[src/rtl/uart_rx.sv]
// ---------------------------------------------------------------------------
// uart_rx -- oversampling UART receiver
//
// Receives N-bit words, MSB first on the line, framed as
//   start(0) | N data bits | optional parity bit | 1 or 2 stop bits.
// The line is oversampled at OS clk cycles per bit. Each bit is sampled once,
// at mid-bit, timed from the falling start edge.
//
// Parameters
//   N       data word width
//   PARITY  0 none, 1 even, 2 odd, 3 mark, 4 space
//   STOP    0 = one stop bit, 1 = two stop bits
//   OS      clk cycles per bit period (even, >= 4)
//
// Ports
//   clk         in   clock, rising edge
//   nrst        in   asynchronous active-low reset
//   rx          in   serial line, idle high, asynchronous to clk
//   data        out  [N-1:0] last received word (held until next valid)
//   valid       out  one-cycle pulse when a frame completes
//   parity_err  out  parity mismatch on the last frame (0 when PARITY=0)
//   frame_err   out  a stop-bit sample was 0 on the last frame
//   busy        out  high whenever the FSM is not in IDLE
//
// Build option
//   UART_RX_MAJORITY_EN  when defined, every mid-bit sample is replaced by a
//                        2-of-3 majority vote over three consecutive samples.
// ---------------------------------------------------------------------------
module uart_rx #(
  parameter int N      = 8,
  parameter int PARITY = 0,
  parameter int STOP   = 0,
  parameter int OS     = 16
) (
  input  logic         clk,
  input  logic         nrst,
  input  logic         rx,
  output logic [N-1:0] data,
  output logic         valid,
  output logic         parity_err,
  output logic         frame_err,
  output logic         busy
);

  localparam int CW   = $clog2(OS);
  localparam int BMAX = (N > 2) ? N : 2;
  localparam int BW   = $clog2(BMAX);

  localparam logic [CW-1:0] CNT_MID   = CW'(OS / 2 - 1);
  localparam logic [CW-1:0] CNT_LAST  = CW'(OS - 1);
  localparam logic [BW-1:0] BIT_LAST  = BW'(N - 1);
  localparam logic [BW-1:0] STOP_LAST = BW'(STOP);

  typedef enum logic [2:0] {
    S_IDLE  = 3'd0,
    S_START = 3'd1,
    S_DATA  = 3'd2,
    S_PAR   = 3'd3,
    S_STOP  = 3'd4
  } state_t;

  // Returns 1 when the received parity bit disagrees with the configured mode.
  function automatic logic parity_bad(input logic [N-1:0] word, input logic pbit);
    logic bad;
    case (PARITY)
      32'sd1:  bad = (^word) ^ pbit;
      32'sd2:  bad = ~((^word) ^ pbit);
      32'sd3:  bad = ~pbit;
      32'sd4:  bad = pbit;
      default: bad = 1'b0;
    endcase
    return bad;
  endfunction

  // Synchronizer stages and previous synchronized value (edge detect).
  logic rx_meta_q, rx_meta_d;
  logic rxs_q, rxs_d;
  logic rxs_prev_q, rxs_prev_d;

  state_t        state_q, state_d;
  logic [CW-1:0] cnt_q, cnt_d;
  logic [BW-1:0] bit_q, bit_d;
  logic [N-1:0]  sh_q, sh_d;
  logic          perr_pend_q, perr_pend_d;
  logic          ferr_pend_q, ferr_pend_d;

  logic [N-1:0]  data_q, data_d;
  logic          valid_q, valid_d;
  logic          parity_err_q, parity_err_d;
  logic          frame_err_q, frame_err_d;
  logic          busy_q, busy_d;

  logic          tick_s;
  logic          bit_s;
  logic          ferr_now_s;

  assign tick_s = (cnt_q == CNT_MID);

`ifdef UART_RX_MAJORITY_EN
  // At the mid-bit tick the three taps hold the line at counter values
  // OS/2-2 (rxs_prev_q), OS/2-1 (rxs_q) and OS/2 (rx_meta_q, which becomes
  // rxs_q next cycle), so the vote lands in the same cycle as a single sample.
  // A metastable first stage can only sway one vote of the three.
  assign bit_s = (rxs_prev_q & rxs_q) | (rxs_prev_q & rx_meta_q) | (rxs_q & rx_meta_q);
`else
  assign bit_s = rxs_q;
`endif

  // Frame error including the stop sample taken this cycle.
  assign ferr_now_s = ferr_pend_q | ~bit_s;

  // Synchronizer next values.
  always_comb begin
    rx_meta_d  = rx;
    rxs_d      = rx_meta_q;
    rxs_prev_d = rxs_q;
  end

  // Receiver FSM: next state, counters, shift register and output registers.
  always_comb begin
    state_d      = state_q;
    cnt_d        = (cnt_q == CNT_LAST) ? {CW{1'b0}} : cnt_q + CW'(1'b1);
    bit_d        = bit_q;
    sh_d         = sh_q;
    perr_pend_d  = perr_pend_q;
    ferr_pend_d  = ferr_pend_q;
    data_d       = data_q;
    valid_d      = 1'b0;
    parity_err_d = parity_err_q;
    frame_err_d  = frame_err_q;

    case (state_q)
      S_IDLE: begin
        cnt_d = {CW{1'b0}};
        bit_d = {BW{1'b0}};
        if (rxs_prev_q && !rxs_q) begin
          state_d     = S_START;
          perr_pend_d = 1'b0;
          ferr_pend_d = 1'b0;
        end else begin
          state_d = S_IDLE;
        end
      end

      S_START: begin
        if (tick_s) begin
          // A high start sample is a glitch: drop it without touching outputs.
          if (bit_s) begin
            state_d = S_IDLE;
          end else begin
            state_d = S_DATA;
            bit_d   = {BW{1'b0}};
          end
        end else begin
          state_d = S_START;
        end
      end

      S_DATA: begin
        if (tick_s) begin
          // Shift left so the first bit on the line ends up in the MSB.
          sh_d = N'({sh_q, bit_s});
          if (bit_q == BIT_LAST) begin
            bit_d   = {BW{1'b0}};
            state_d = (PARITY != 0) ? S_PAR : S_STOP;
          end else begin
            bit_d = bit_q + BW'(1'b1);
          end
        end else begin
          state_d = S_DATA;
        end
      end

      S_PAR: begin
        if (tick_s) begin
          perr_pend_d = parity_bad(sh_q, bit_s);
          bit_d       = {BW{1'b0}};
          state_d     = S_STOP;
        end else begin
          state_d = S_PAR;
        end
      end

      S_STOP: begin
        if (tick_s) begin
          ferr_pend_d = ferr_now_s;
          // Leaving at mid stop bit leaves half a bit to catch the next edge.
          if (bit_q == STOP_LAST) begin
            state_d      = S_IDLE;
            valid_d      = 1'b1;
            data_d       = sh_q;
            parity_err_d = perr_pend_q;
            frame_err_d  = ferr_now_s;
          end else begin
            bit_d = bit_q + BW'(1'b1);
          end
        end else begin
          state_d = S_STOP;
        end
      end

      default: begin
        state_d = S_IDLE;
        cnt_d   = {CW{1'b0}};
        bit_d   = {BW{1'b0}};
      end
    endcase

    busy_d = (state_d != S_IDLE);
  end

  // State and output registers with asynchronous active-low reset.
  always_ff @(posedge clk or negedge nrst) begin
    if (!nrst) begin
      rx_meta_q    <= 1'b1;
      rxs_q        <= 1'b1;
      rxs_prev_q   <= 1'b1;
      state_q      <= S_IDLE;
      cnt_q        <= {CW{1'b0}};
      bit_q        <= {BW{1'b0}};
      sh_q         <= {N{1'b0}};
      perr_pend_q  <= 1'b0;
      ferr_pend_q  <= 1'b0;
      data_q       <= {N{1'b0}};
      valid_q      <= 1'b0;
      parity_err_q <= 1'b0;
      frame_err_q  <= 1'b0;
      busy_q       <= 1'b0;
    end else begin
      rx_meta_q    <= rx_meta_d;
      rxs_q        <= rxs_d;
      rxs_prev_q   <= rxs_prev_d;
      state_q      <= state_d;
      cnt_q        <= cnt_d;
      bit_q        <= bit_d;
      sh_q         <= sh_d;
      perr_pend_q  <= perr_pend_d;
      ferr_pend_q  <= ferr_pend_d;
      data_q       <= data_d;
      valid_q      <= valid_d;
      parity_err_q <= parity_err_d;
      frame_err_q  <= frame_err_d;
      busy_q       <= busy_d;
    end
  end

  assign data       = data_q;
  assign valid      = valid_q;
  assign parity_err = parity_err_q;
  assign frame_err  = frame_err_q;
  assign busy       = busy_q;

endmodule

[config.mk]
export PLATFORM = ihp-sg13g2
export DESIGN_NAME = uart_rx
export DESIGN_NICKNAME = d
export VERILOG_FILES = /design/src/rtl/uart_rx.sv
export SDC_FILE = /design/constraint.sdc
export NUM_CORES = 1
export LEC_CHECK = 0
export ABC_AREA = 0
export BUFFER_PORTS_ARGS = -buffer_cell sg13g2_buf_2
export CAP_MARGIN = 25
export CORE_UTILIZATION = 25
export DETAILED_ROUTE_END_ITERATION = 10
export GPL_ROUTABILITY_DRIVEN = 0
export PLACE_DENSITY = 0.46
export REMOVE_ABC_BUFFERS = 1
export SYNTH_ARGS = -nofsm -noshare
export SYNTH_HDL_FRONTEND = slang
export SYNTH_SLANG_ARGS = --single-unit
export TNS_END_PERCENT = 100
[constraint.sdc]
create_clock -name clk -period 1.35 [get_ports clk]
set_input_delay 0.0675 -clock clk [delete_from_list [all_inputs] [get_ports clk]]
set_output_delay 0.0675 -clock clk [all_outputs]
set_load 0.05 [all_outputs]
### Yosys cells after proc, flatten, opt, wreduce, memory -nomap -nowiden

Cells that the tools add are included.

| operators by class | value |
|---|---|
| $add $sub $neg | 2 |
| equal/unequal tests | 14 |
| mux-type cells | 27 |
| bitwise gates (word level) | 2 |
| reductions and logical operators | 13 |

Operators with widths:

| operator | count |
|---|---|
| $mux 3 | 13 |
| $pmux 3 s5 | 1 |
| $ne 2x2->1 const B | 7 |
| $pmux 3 s4 | 1 |
| $reduce_and 3->1 | 3 |
| $mux 4 | 2 |
| $mux 1 | 7 |
| $eq 3x2->1 const B | 2 |
| $eq 3x3->1 const B | 2 |
| $logic_not 3->1 | 2 |
| $reduce_and 6->1 | 1 |
| $add 4x1->4 const B | 1 |
| $eq 4x3->1 const B | 1 |
| $eq 4x4->1 const B | 1 |
| $pmux 1 s2 | 2 |
| $reduce_bool 2->1 | 2 |
| $reduce_or 4->1 | 1 |
| $add 3x1->3 const B | 1 |
| $eq 3x1->1 const B | 1 |
| $reduce_bool 3->1 | 1 |
| $mux 2 | 1 |
| $reduce_and 2->1 | 1 |
| $logic_and 1x1->1 | 1 |
| $logic_not 1->1 | 1 |
| other kinds (2) | 2 |

| storage, ports and cells | value |
|---|---|
| flip-flop bits (word level) | 35 |
| bits of input ports | 3 |
| output and inout bits | 12 |
| word-level logic and storage cells | 72 |

### Logic depth before layout (Yosys ltp)

Gate-level depths: netlist of run 1.

| logic depth | value |
|---|---|
| depth in word-level cells | 5 |
| depth in mapped cells | 6 |
| gate-level depth less buffers | 5 |

### Worst setup path after synthesis of run 1

Ideal clock, no wire load.

| timing path | value |
|---|---|
| path kind | flip-flop to flip-flop |
| start point | register cnt_q[0] |
| end point | register data_q[1] (netlist: data[1]) |
| setup time | 0.123 ns |
| arrival time | 0.967 ns |
| required time | 1.227 ns |
| path slack | 0.260 ns |
| stages on the path, launching flop included | 6 |
| path buffers | 1 |
| period minus slack after synthesis | 1.090 ns |
| path through | dfrbpq_1 and3_2 nand2_2 nor4_2 buf_8 mux2_1 |

| on the way | value |
|---|---|
| word-level cells in the longest chain between the ends | 2 |

Ends and longest elaborated chain:

| what | RTL line | source |
|---|---|---|
| start, declared | 81 | `logic [CW-1:0] cnt_q, cnt_d;` |
| start signal, assigned | 219 | `cnt_q <= {CW{1'b0}};` |
| start signal, assigned | 234 | `cnt_q <= cnt_d;` |
| $eq 4x3->1 | 97 | `assign tick_s = (cnt_q == CNT_MID);` |
| $reduce_and 3->1 (no source line) | - |  |
| end signal, assigned | 224 | `data_q <= {N{1'b0}};` |
| end signal, assigned | 239 | `data_q <= data_d;` |
| end, declared | 87 | `logic [N-1:0] data_q, data_d;` |

Every way passes these cells.
A chain may end at the register's enable or synchronous reset.

### Worst setup path after layout of run 1

| timing path | value |
|---|---|
| start point | register cnt_q[0] |
| end point | register data_q[3] (netlist: data[3]) |

Same word-level chain as after synthesis.

==> impl_metrics.yaml, run 1 <==
place:
  placedCellCount: 138
  dp_hpwl_um: 2860
  portBuffers: 13
critical_path:
  critPathKind: "reg2reg"
  crit_buf_inv: 1
  worstPathMaxFanout: 8
  worstSetupStartpointType: "register"
  crit_required_ns: 1.45
  slowest_delay_ns: 0.22
  cp_num_cells: 5
  r2r_cells: 5
  crit-reg2reg-launch: "cnt_q[0]"
  crit_arrival_ns: 1.31
  slowest_stage: "dfrbpq_1"
  endpoint_kind: "register"
  crit_chain: "and3_2 > nand2_2 > nor4_2 > buf_2 > mux2_1"
  worst_path_dominant_cell_family: "simple AND/OR/NAND/NOR gates"
  startpoint: "cnt_q[0]"
detailed_routing:
  viasPerCell: 6.00
  drc: 0
  drt_iter0_markers: 43
  totalWireLength_um: 3890
  wl_per_cell_um: 25.1
  drt-pass1-iter-count: 4
  num_vias: 930
  ant_nets: 0
die:
  initial_core_util_pct: 25.8
  die_h_um: 136
  core_area_um2: 9910
  ios: 15
  rows: 26
  tap_cells: 0
  die_area_um2: 18500
  die-width_um: 136
synth:
  synth.area.top_cells: "dfrbpq_1 (63%), mux2_1 (11%), nand2_1 (2.6%)"
  netlist_instances: 119
  seq_area_frac_synth_pct: 63.2
  yosysWarnings: 1
  netlist.top_cell.by_area: "dfrbpq_1"
  ys_ff_latch: 33
  yosysUniqueCellTypes: 30
  synth_area_per_cell_um2: 21.5
  synth_top_cell_area_share_pct: 63.2
  netlist_area_um2: 2560
global_route:
  grt_antenna_before_repair: 0
  grt_pass1_wl_um: 6260
  grt_pass1_vias: 976
  grt.overflow.total: 0
  grt_util_all_layers_pct: 3.27
  grt_max_degree: 9
sta:
  skew_ns: 0.00572
  holdWs_ns: 0.0638
  drv_slew: 0
  period_minus_slack_ns: 1.20
  tightest_slew_ns: 0.304
  setup_tns_ns: 0
  slew_headroom_pct: 87.9
  hold_violations: 0
  rsz0062_at_grt: "false"
  finalSetupViolCount: 0
  drv_fanout: 0
  max_freq_mhz: 831
  finalCritPeriodShare_pct: 89.1
clock_network:
  cts.sinks: 33
  cts_buffer_depth: 2
  numCtsBuffers: 9
  cts_tree: "built"
  clkTransAtPathRegs_ns: 0.04
  h-tree-depth: 3
  insertion_delay_ns: 0.22
  cts_setup_buffers: 0
  clockRootBuffer: "buf_4"
cells_and_area:
  area_growth_pct: 13.0
  nets: 153
  stdcell_count: 155
  drive_above_1_share_pct: 19.4
  nFillCells: 661
  antenna_cells: 0
pwr:
  finalPower_uw: 2330
  ir_worst_vdd_mv: 4.40
  leakage_uw: 0.450
  power_density_nw_per_um2: 805
run:
  max_cap_violations: 0
hold_path:
  min_path_type: "in2async"
outcome:
  outcome: "completed"
layout by cell type (no fill, tap or decap), types with 6 or more instances in the layout:
cell type / instances
buf_1: 7
buf_2: 15
buf_4: 9
dfrbpq_1: 33
inv_1: 13
mux2_1: 15
nand2_1: 9
nand2b_1: 6
nor2_1: 9
o21ai_1: 7
registers in the layout, indices dropped and copies added, names as in the netlist:
| signal | cells |
|---|---|
| data | 8 |
| sh_q | 8 |
| cnt_q | 4 |
| bit_q | 3 |
| state_q | 3 |
| bit_s | 1 |
| busy | 1 |
| ferr_pend_q | 1 |
| frame_err | 1 |
| rx_meta_q | 1 |
| rxs_prev_q | 1 |
| valid | 1 |
final timing paths:
kind / slack, ns / to
hold reg to reg: 0.20 / bit_s
min in group clk: 0.20 / bit_s
setup reg to reg: 0.15 / data[3]
hold / removal: 0.06 / rx_meta_q
max in group asynchronous: 0.96 / busy
setup / recovery: 0.15 / data[3]
Yosys cell counts:
library cell / n
nand2_2: 1
a21oi_1: 5
a221oi_1: 1
or2_1: 1
nor2_1: 9
buf_8: 1
nand4_1: 1
nor4_1: 1
nor3_2: 1
nand2b_1: 6
o21ai_1: 7
a21o_1: 2
or2_2: 1
nor4_2: 1
nor2b_1: 2
tielo: 1
a22oi_1: 1
buf_1: 1
mux2_1: 15
dfrbpq_1: 33
xnor2_1: 2
or3_1: 1
inv_2: 1
nand3_1: 5
buf_2: 1
inv_1: 6
nand2_1: 9
and3_2: 1
nand3b_1: 1
xor2_1: 1
routing by layer:
metal / vias up / GRT usage (%) / routed length (um)
Metal4: 0 / 0 / 35
Metal3: 11 / 5.75 / 1840
Metal5: - / 0 / 0
Metal2: 418 / 7.54 / 2010
Metal1: 501 / - / -
timing repair:
action	in CTS	in global routing
resized for setup	0	0
hold endpoints to repair	1	0
hold buffers	1	0
cells by family after synthesis:
kind of cell | synth area share, %
DFF | 63.2
other | 0.284
muxes | 10.6
buffers and inverters | 3.12
xor gates and xnor gates | 1.70
and+or+nand+nor | 14.8
AOI/OAI and AO/OA | 6.24
layout make-up:
type	count	area (um2)	share of cell area (%)
tie	1	7.26	0.251
multi-input combinational	75	853	29.5
sequential	33	1620	56.0
inverter	7	39.9	1.38
clock inverter	7	38.1	1.32
clock buffer	9	131	4.52
timing repair buffer	23	203	7.04
metrics by stage:
step	utilization, %	instance area (um2)	worst slack [ns]
after floorplan	-	2520	0.0911
after global placement	27.3	2700	0.207
after detailed placement	27.3	2700	0.146
after CTS	29.2	2890	0.139
after global routing	29.2	2890	0.0335
final	29.2	2890	0.147
power breakdown:
group / internal, uW / total, uW / switching, uW
Sequential: 1470 / 1540 / 63.8
Combinational: 117 / 284 / 167
Clock: 259 / 505 / 246
Total: 1850 / 2330 / 477
Power figures use the tool's default switching activity.
==> run 2: changes to the inputs <==
- REMOVE_ABC_BUFFERS: 1 -> unset
==> run 2 against run 1 <==
  * Design area grew 0.50%
  * Clock-buffer cell count unchanged
  * Highest routed layer unchanged
  * Sequential cell count is the same
  * Largest cell class unchanged
  * Clock skew down 0.0015 ns
  * First-iteration DRC count fell by 14%
  * Register-to-register slack got worse by 0.03 ns
  * Maximum frequency is 2.2% lower
==> impl_metrics.yaml, run 2 (same netlist as run 1, synthesis figures left out) <==
outcome:
  outcome: "completed"
cells_and_area:
  drive_above_1_share_pct: 19.4
  seqCellArea_um2: 1620
  area_growth_pct: 13.6
  nets: 153
  antenna_cells: 0
  nFillCells: 665
  final_cell_mix: "dfrbpq_1 (33), mux2_1 (15), buf_2 (14)"
  final_common_cell: "dfrbpq_1"
  fin_util_pct: 29.3
  multi_input_comb_area_um2: 853
place:
  portBuffers: 13
  dp_hpwl_um: 2840
sta:
  skew_ns: 0.00421
  finalCritPeriodShare_pct: 91.1
  drv_slew: 0
  rsz0062_at_grt: "false"
  hold_violations: 0
  drv_fanout: 0
  finalSetupViolCount: 0
  slew_headroom_pct: 86.4
  setup_tns_ns: 0
  max_freq_mhz: 813
  period_minus_slack_ns: 1.23
  tightest_slew_ns: 0.341
critical_path:
  slowest_stage: "dfrbpq_1"
  endpoint_kind: "register"
  cp_num_cells: 5
  r2r_cells: 5
  slowest_delay_ns: 0.22
  worstSetupStartpointType: "register"
  crit_buf_inv: 1
  worst_path_dominant_cell_family: "simple AND/OR/NAND/NOR gates"
  crit_chain: "and3_2 > nand2_2 > nor4_2 > buf_2 > mux2_1"
  crit_required_ns: 1.46
  worstPathMaxFanout: 8
  crit_arrival_ns: 1.34
  critPathKind: "reg2reg"
global_route:
  grt_pass1_vias: 955
  grt_pass1_wl_um: 5980
  grt_util_all_layers_pct: 3.17
  grt_antenna_before_repair: 0
  grt_max_degree: 9
  grt.overflow.total: 0
clock_network:
  cts.sinks: 33
  clockRootBuffer: "buf_4"
  cts_tree: "built"
  clkTransAtPathRegs_ns: 0.04
  insertion_delay_ns: 0.23
  cts_buffer_depth: 2
  h-tree-depth: 3
  cts_setup_buffers: 0
  cts_hold_buf: 1
  numCtsBuffers: 9
  cts_resized: 0
hold_path:
  min_path_type: "in2async"
detailed_routing:
  drc: 0
  ant_nets: 0
  totalWireLength_um: 3780
  dr_wl_metal3_um: 1700
  num_vias: 924
  wl_metal2_um: 2030
  wl_metal4_um: 51
  viasPerCell: 5.96
  drt-pass1-iter-count: 4
  drt_iter0_markers: 37
  wl_per_cell_um: 24.4
die:
  ios: 15
  initial_core_util_pct: 25.8
  core_area_um2: 9910
  die-width_um: 136
  die_area_um2: 18500
  rows: 26
  die_h_um: 136
  tap_cells: 0
pwr:
  leakage_uw: 0.448
  power_density_nw_per_um2: 801
  ir_worst_vdd_mv: 4.62
run:
  max_cap_violations: 0
synth:
  synth_nets: 122
run 2: power by group:
group / switching (uW) / internal, uW
Combinational: 171 / 117
Clock: 241 / 259
Sequential: 62.9 / 1470
Total: 475 / 1850
run 2: path summary, 6_finish.rpt:
path	slack (ns)	startpoint	end
max in group asynchronous	0.84	nrst	sh_q[5]
max	0.12	cnt_q[0]	data[6]
min	0.07	nrst	rxs_prev_q
min in group clk	0.19	rx_meta_q	bit_s
max reg2reg	0.12	cnt_q[0]	data[6]
min reg2reg	0.19	rx_meta_q	bit_s
run 2: routing by layer:
layer   up-vias  track usage [%]  part of all wire (%)
Metal5        -                0                     0
Metal4        0                0                   1.3
Metal3       13             5.24                    45
Metal2      409             7.71                    54
Metal1      502                -                     -
run 2: layout make-up:
type	instances	share of cell area, %
repair buffers	23	7.50
clock buffers	9	4.50
inverters	7	1.38
tie cells	1	0.250
flip-flops and latches	33	55.7
clock inverters	7	1.31
multi-input cells	75	29.4
run 2: metrics by stage:
| step | hold slack [ns] | worst slack (ns) | power, uW | std cells | cell area (um2) |
|---|---|---|---|---|---|
| global route | 0.0619 | 0.0209 | 2430 | 155 | 2900 |
| detailed placement | 0.179 | 0.130 | 1840 | 138 | 2720 |
| finish | 0.0670 | 0.120 | 2330 | 155 | 2900 |
| global placement | 0.178 | 0.181 | 1820 | 138 | 2720 |
| CTS | 0.0667 | 0.121 | 2350 | 155 | 2900 |
| floorplan | 0.118 | 0.260 | 1750 | 119 | 2560 |
==> run 3: changes to the inputs <==
- CORE_MARGIN: unset -> 24
==> run 3 against run 2 <==
  * Global-route usage is 0.54 points lower
  * Hold slack better by 0.023 ns
  * Register-to-register slack hardly changed
  * Critical path depth stayed put
  * Sequential cell count stayed put
  * Clock power is 1% lower
  * Clock skew is 0.0015 ns lower
  * Sequential power hardly changed
  * Via count is 1.4% lower
  * Critical endpoint is now bit_q[0]
  * Largest cell class unchanged
  * Largest power group unchanged
==> impl_metrics.yaml, run 3 (same netlist as run 1, synthesis figures left out) <==
detailed_routing:
  drt_iter0_markers: 37
  viasPerCell: 5.84
  num_vias: 911
  drt-pass1-iter-count: 4
  drc: 0
  wl_per_cell_um: 24.9
  wl_metal2_um: 2160
  dr_wl_metal3_um: 1680
  wl_metal4_um: 33
  routed.top_layer: "Metal4"
  totalWireLength_um: 3880
  ant_nets: 0
critical_path:
  r2r_cells: 5
  worstPathMaxFanout: 7
  worstSetupStartpointType: "register"
  crit-reg2reg-launch: "bit_q[0]"
  slowest_delay_ns: 0.33
  crit_buf_inv: 0
  startpoint: "bit_q[0]"
  crit_required_ns: 1.44
  endpoint_kind: "register"
  crit_arrival_ns: 1.32
  slowest_stage: "a221oi_1"
  reg2reg_setup_slack_ns: 0.12
  critPathKind: "reg2reg"
  worst_path_dominant_cell_family: "compound AO/OA/AOI/OAI gates"
  r2r-end: "bit_q[0]"
  crit_chain: "or3_1 > nand3_1 > a221oi_1 > nand2_1 > o21ai_1"
sta:
  drv_fanout: 0
  slew_headroom_pct: 86.8
  max_freq_mhz: 814
  tightest_slew_ns: 0.331
  finalCritPeriodShare_pct: 91.0
  drv_slew: 0
  hold_violations: 0
  skew_ns: 0.00271
  rsz0062_at_grt: "false"
  period_minus_slack_ns: 1.23
  setup_tns_ns: 0
  finalSetupViolCount: 0
die:
  initial_core_util_pct: 25.8
  tap_cells: 0
  die_h_um: 149
  core_area_um2: 9910
  rows: 26
  die_area_um2: 22200
  ios: 15
  die-width_um: 149
place:
  dp_hpwl_um: 2830
  portBuffers: 13
clock_network:
  cts_buffer_depth: 2
  clkTransAtPathRegs_ns: 0.04
  cts_resized: 0
  numCtsBuffers: 9
  cts_setup_buffers: 0
  insertion_delay_ns: 0.23
  h-tree-depth: 3
  clockRootBuffer: "buf_4"
  cts_tree: "built"
  cts.sinks: 33
pwr:
  power_density_nw_per_um2: 797
  power.clock.fraction_pct: 21.4
  p_int_uw: 1850
  comb_power_share_pct: 12.2
  p_sw_uw: 469
  p_sw_share_pct: 20.2
  finalPower_uw: 2320
  ir_worst_vdd_mv: 4.92
  leakage_uw: 0.451
  seqPwrFrac_pct: 66.4
global_route:
  grt_pass1_vias: 942
  grt_max_degree: 9
  grt_util_all_layers_pct: 2.63
  grt_pass1_wl_um: 6080
  grt.overflow.total: 0
  grt_antenna_before_repair: 0
hold_path:
  min_path_type: "in2async"
cells_and_area:
  seqCellArea_um2: 1620
  nFillCells: 651
  nets: 154
  area_growth_pct: 13.8
  antenna_cells: 0
  final_common_cell: "dfrbpq_1"
  final_cell_mix: "dfrbpq_1 (33), mux2_1 (15), buf_2 (14)"
  multi_input_comb_area_um2: 853
  drive_above_1_share_pct: 19.2
synth:
  synth_nets: 122
outcome:
  outcome: "completed"
run:
  max_cap_violations: 0
## run 3: power groups by stage
stage / registers (uW) / logic [uW] / clock network, uW
2_1_floorplan: 1550 / 204 / 0
3_3_place_gp: 1550 / 276 / 0
3_5_place_dp: 1550 / 281 / 0
4_1_cts: 1540 / 287 / 514
5_1_grt: 1550 / 318 / 560
6_report: 1540 / 283 / 496
## run 3: how the worst max path moves through the flow
stage	endpoint	cells after the start
after floorplan	data[1]	5
after global placement	bit_q[1]	5
after detailed placement	bit_q[0]	5
after CTS	bit_q[0]	5
after global routing	bit_q[0]	5
final	bit_q[0]	5
## run 3: per-stage QoR
step	hold slack (ns)	util (%)	cells	instance area, um2	setup WS, ns
2_1_floorplan	0.118	-	119	2560	0.260
3_3_place_gp	0.177	27.5	139	2730	0.200
3_5_place_dp	0.181	27.5	139	2730	0.136
4_1_cts	0.0898	29.4	156	2910	0.118
5_1_grt	0.0838	29.4	156	2910	0.0217
6_report	0.0897	29.4	156	2910	0.121
## run 3: final cells by class
type	instances	share of cell area, %
clock buffer	9	4.49
clock inverter	7	1.31
inverter	7	1.37
multi-input combinational	75	29.3
sequential	33	55.5
tie	1	0.249
timing repair buffer	24	7.73
## run 3: what timing repair did
item | 4_1_cts | 5_1_grt
endpoints found under the hold margin | 1 | 0
hold buffers | 1 | 0
endpoints found under the setup margin | 0 | 0
## run 3: metal layers
metal / vias to the layer above / GRT usage (%)
Metal4: 0 / 0
Metal5: - / 0
Metal2: 401 / 6.79
Metal3: 12 / 4.04
Metal1: 498 / -
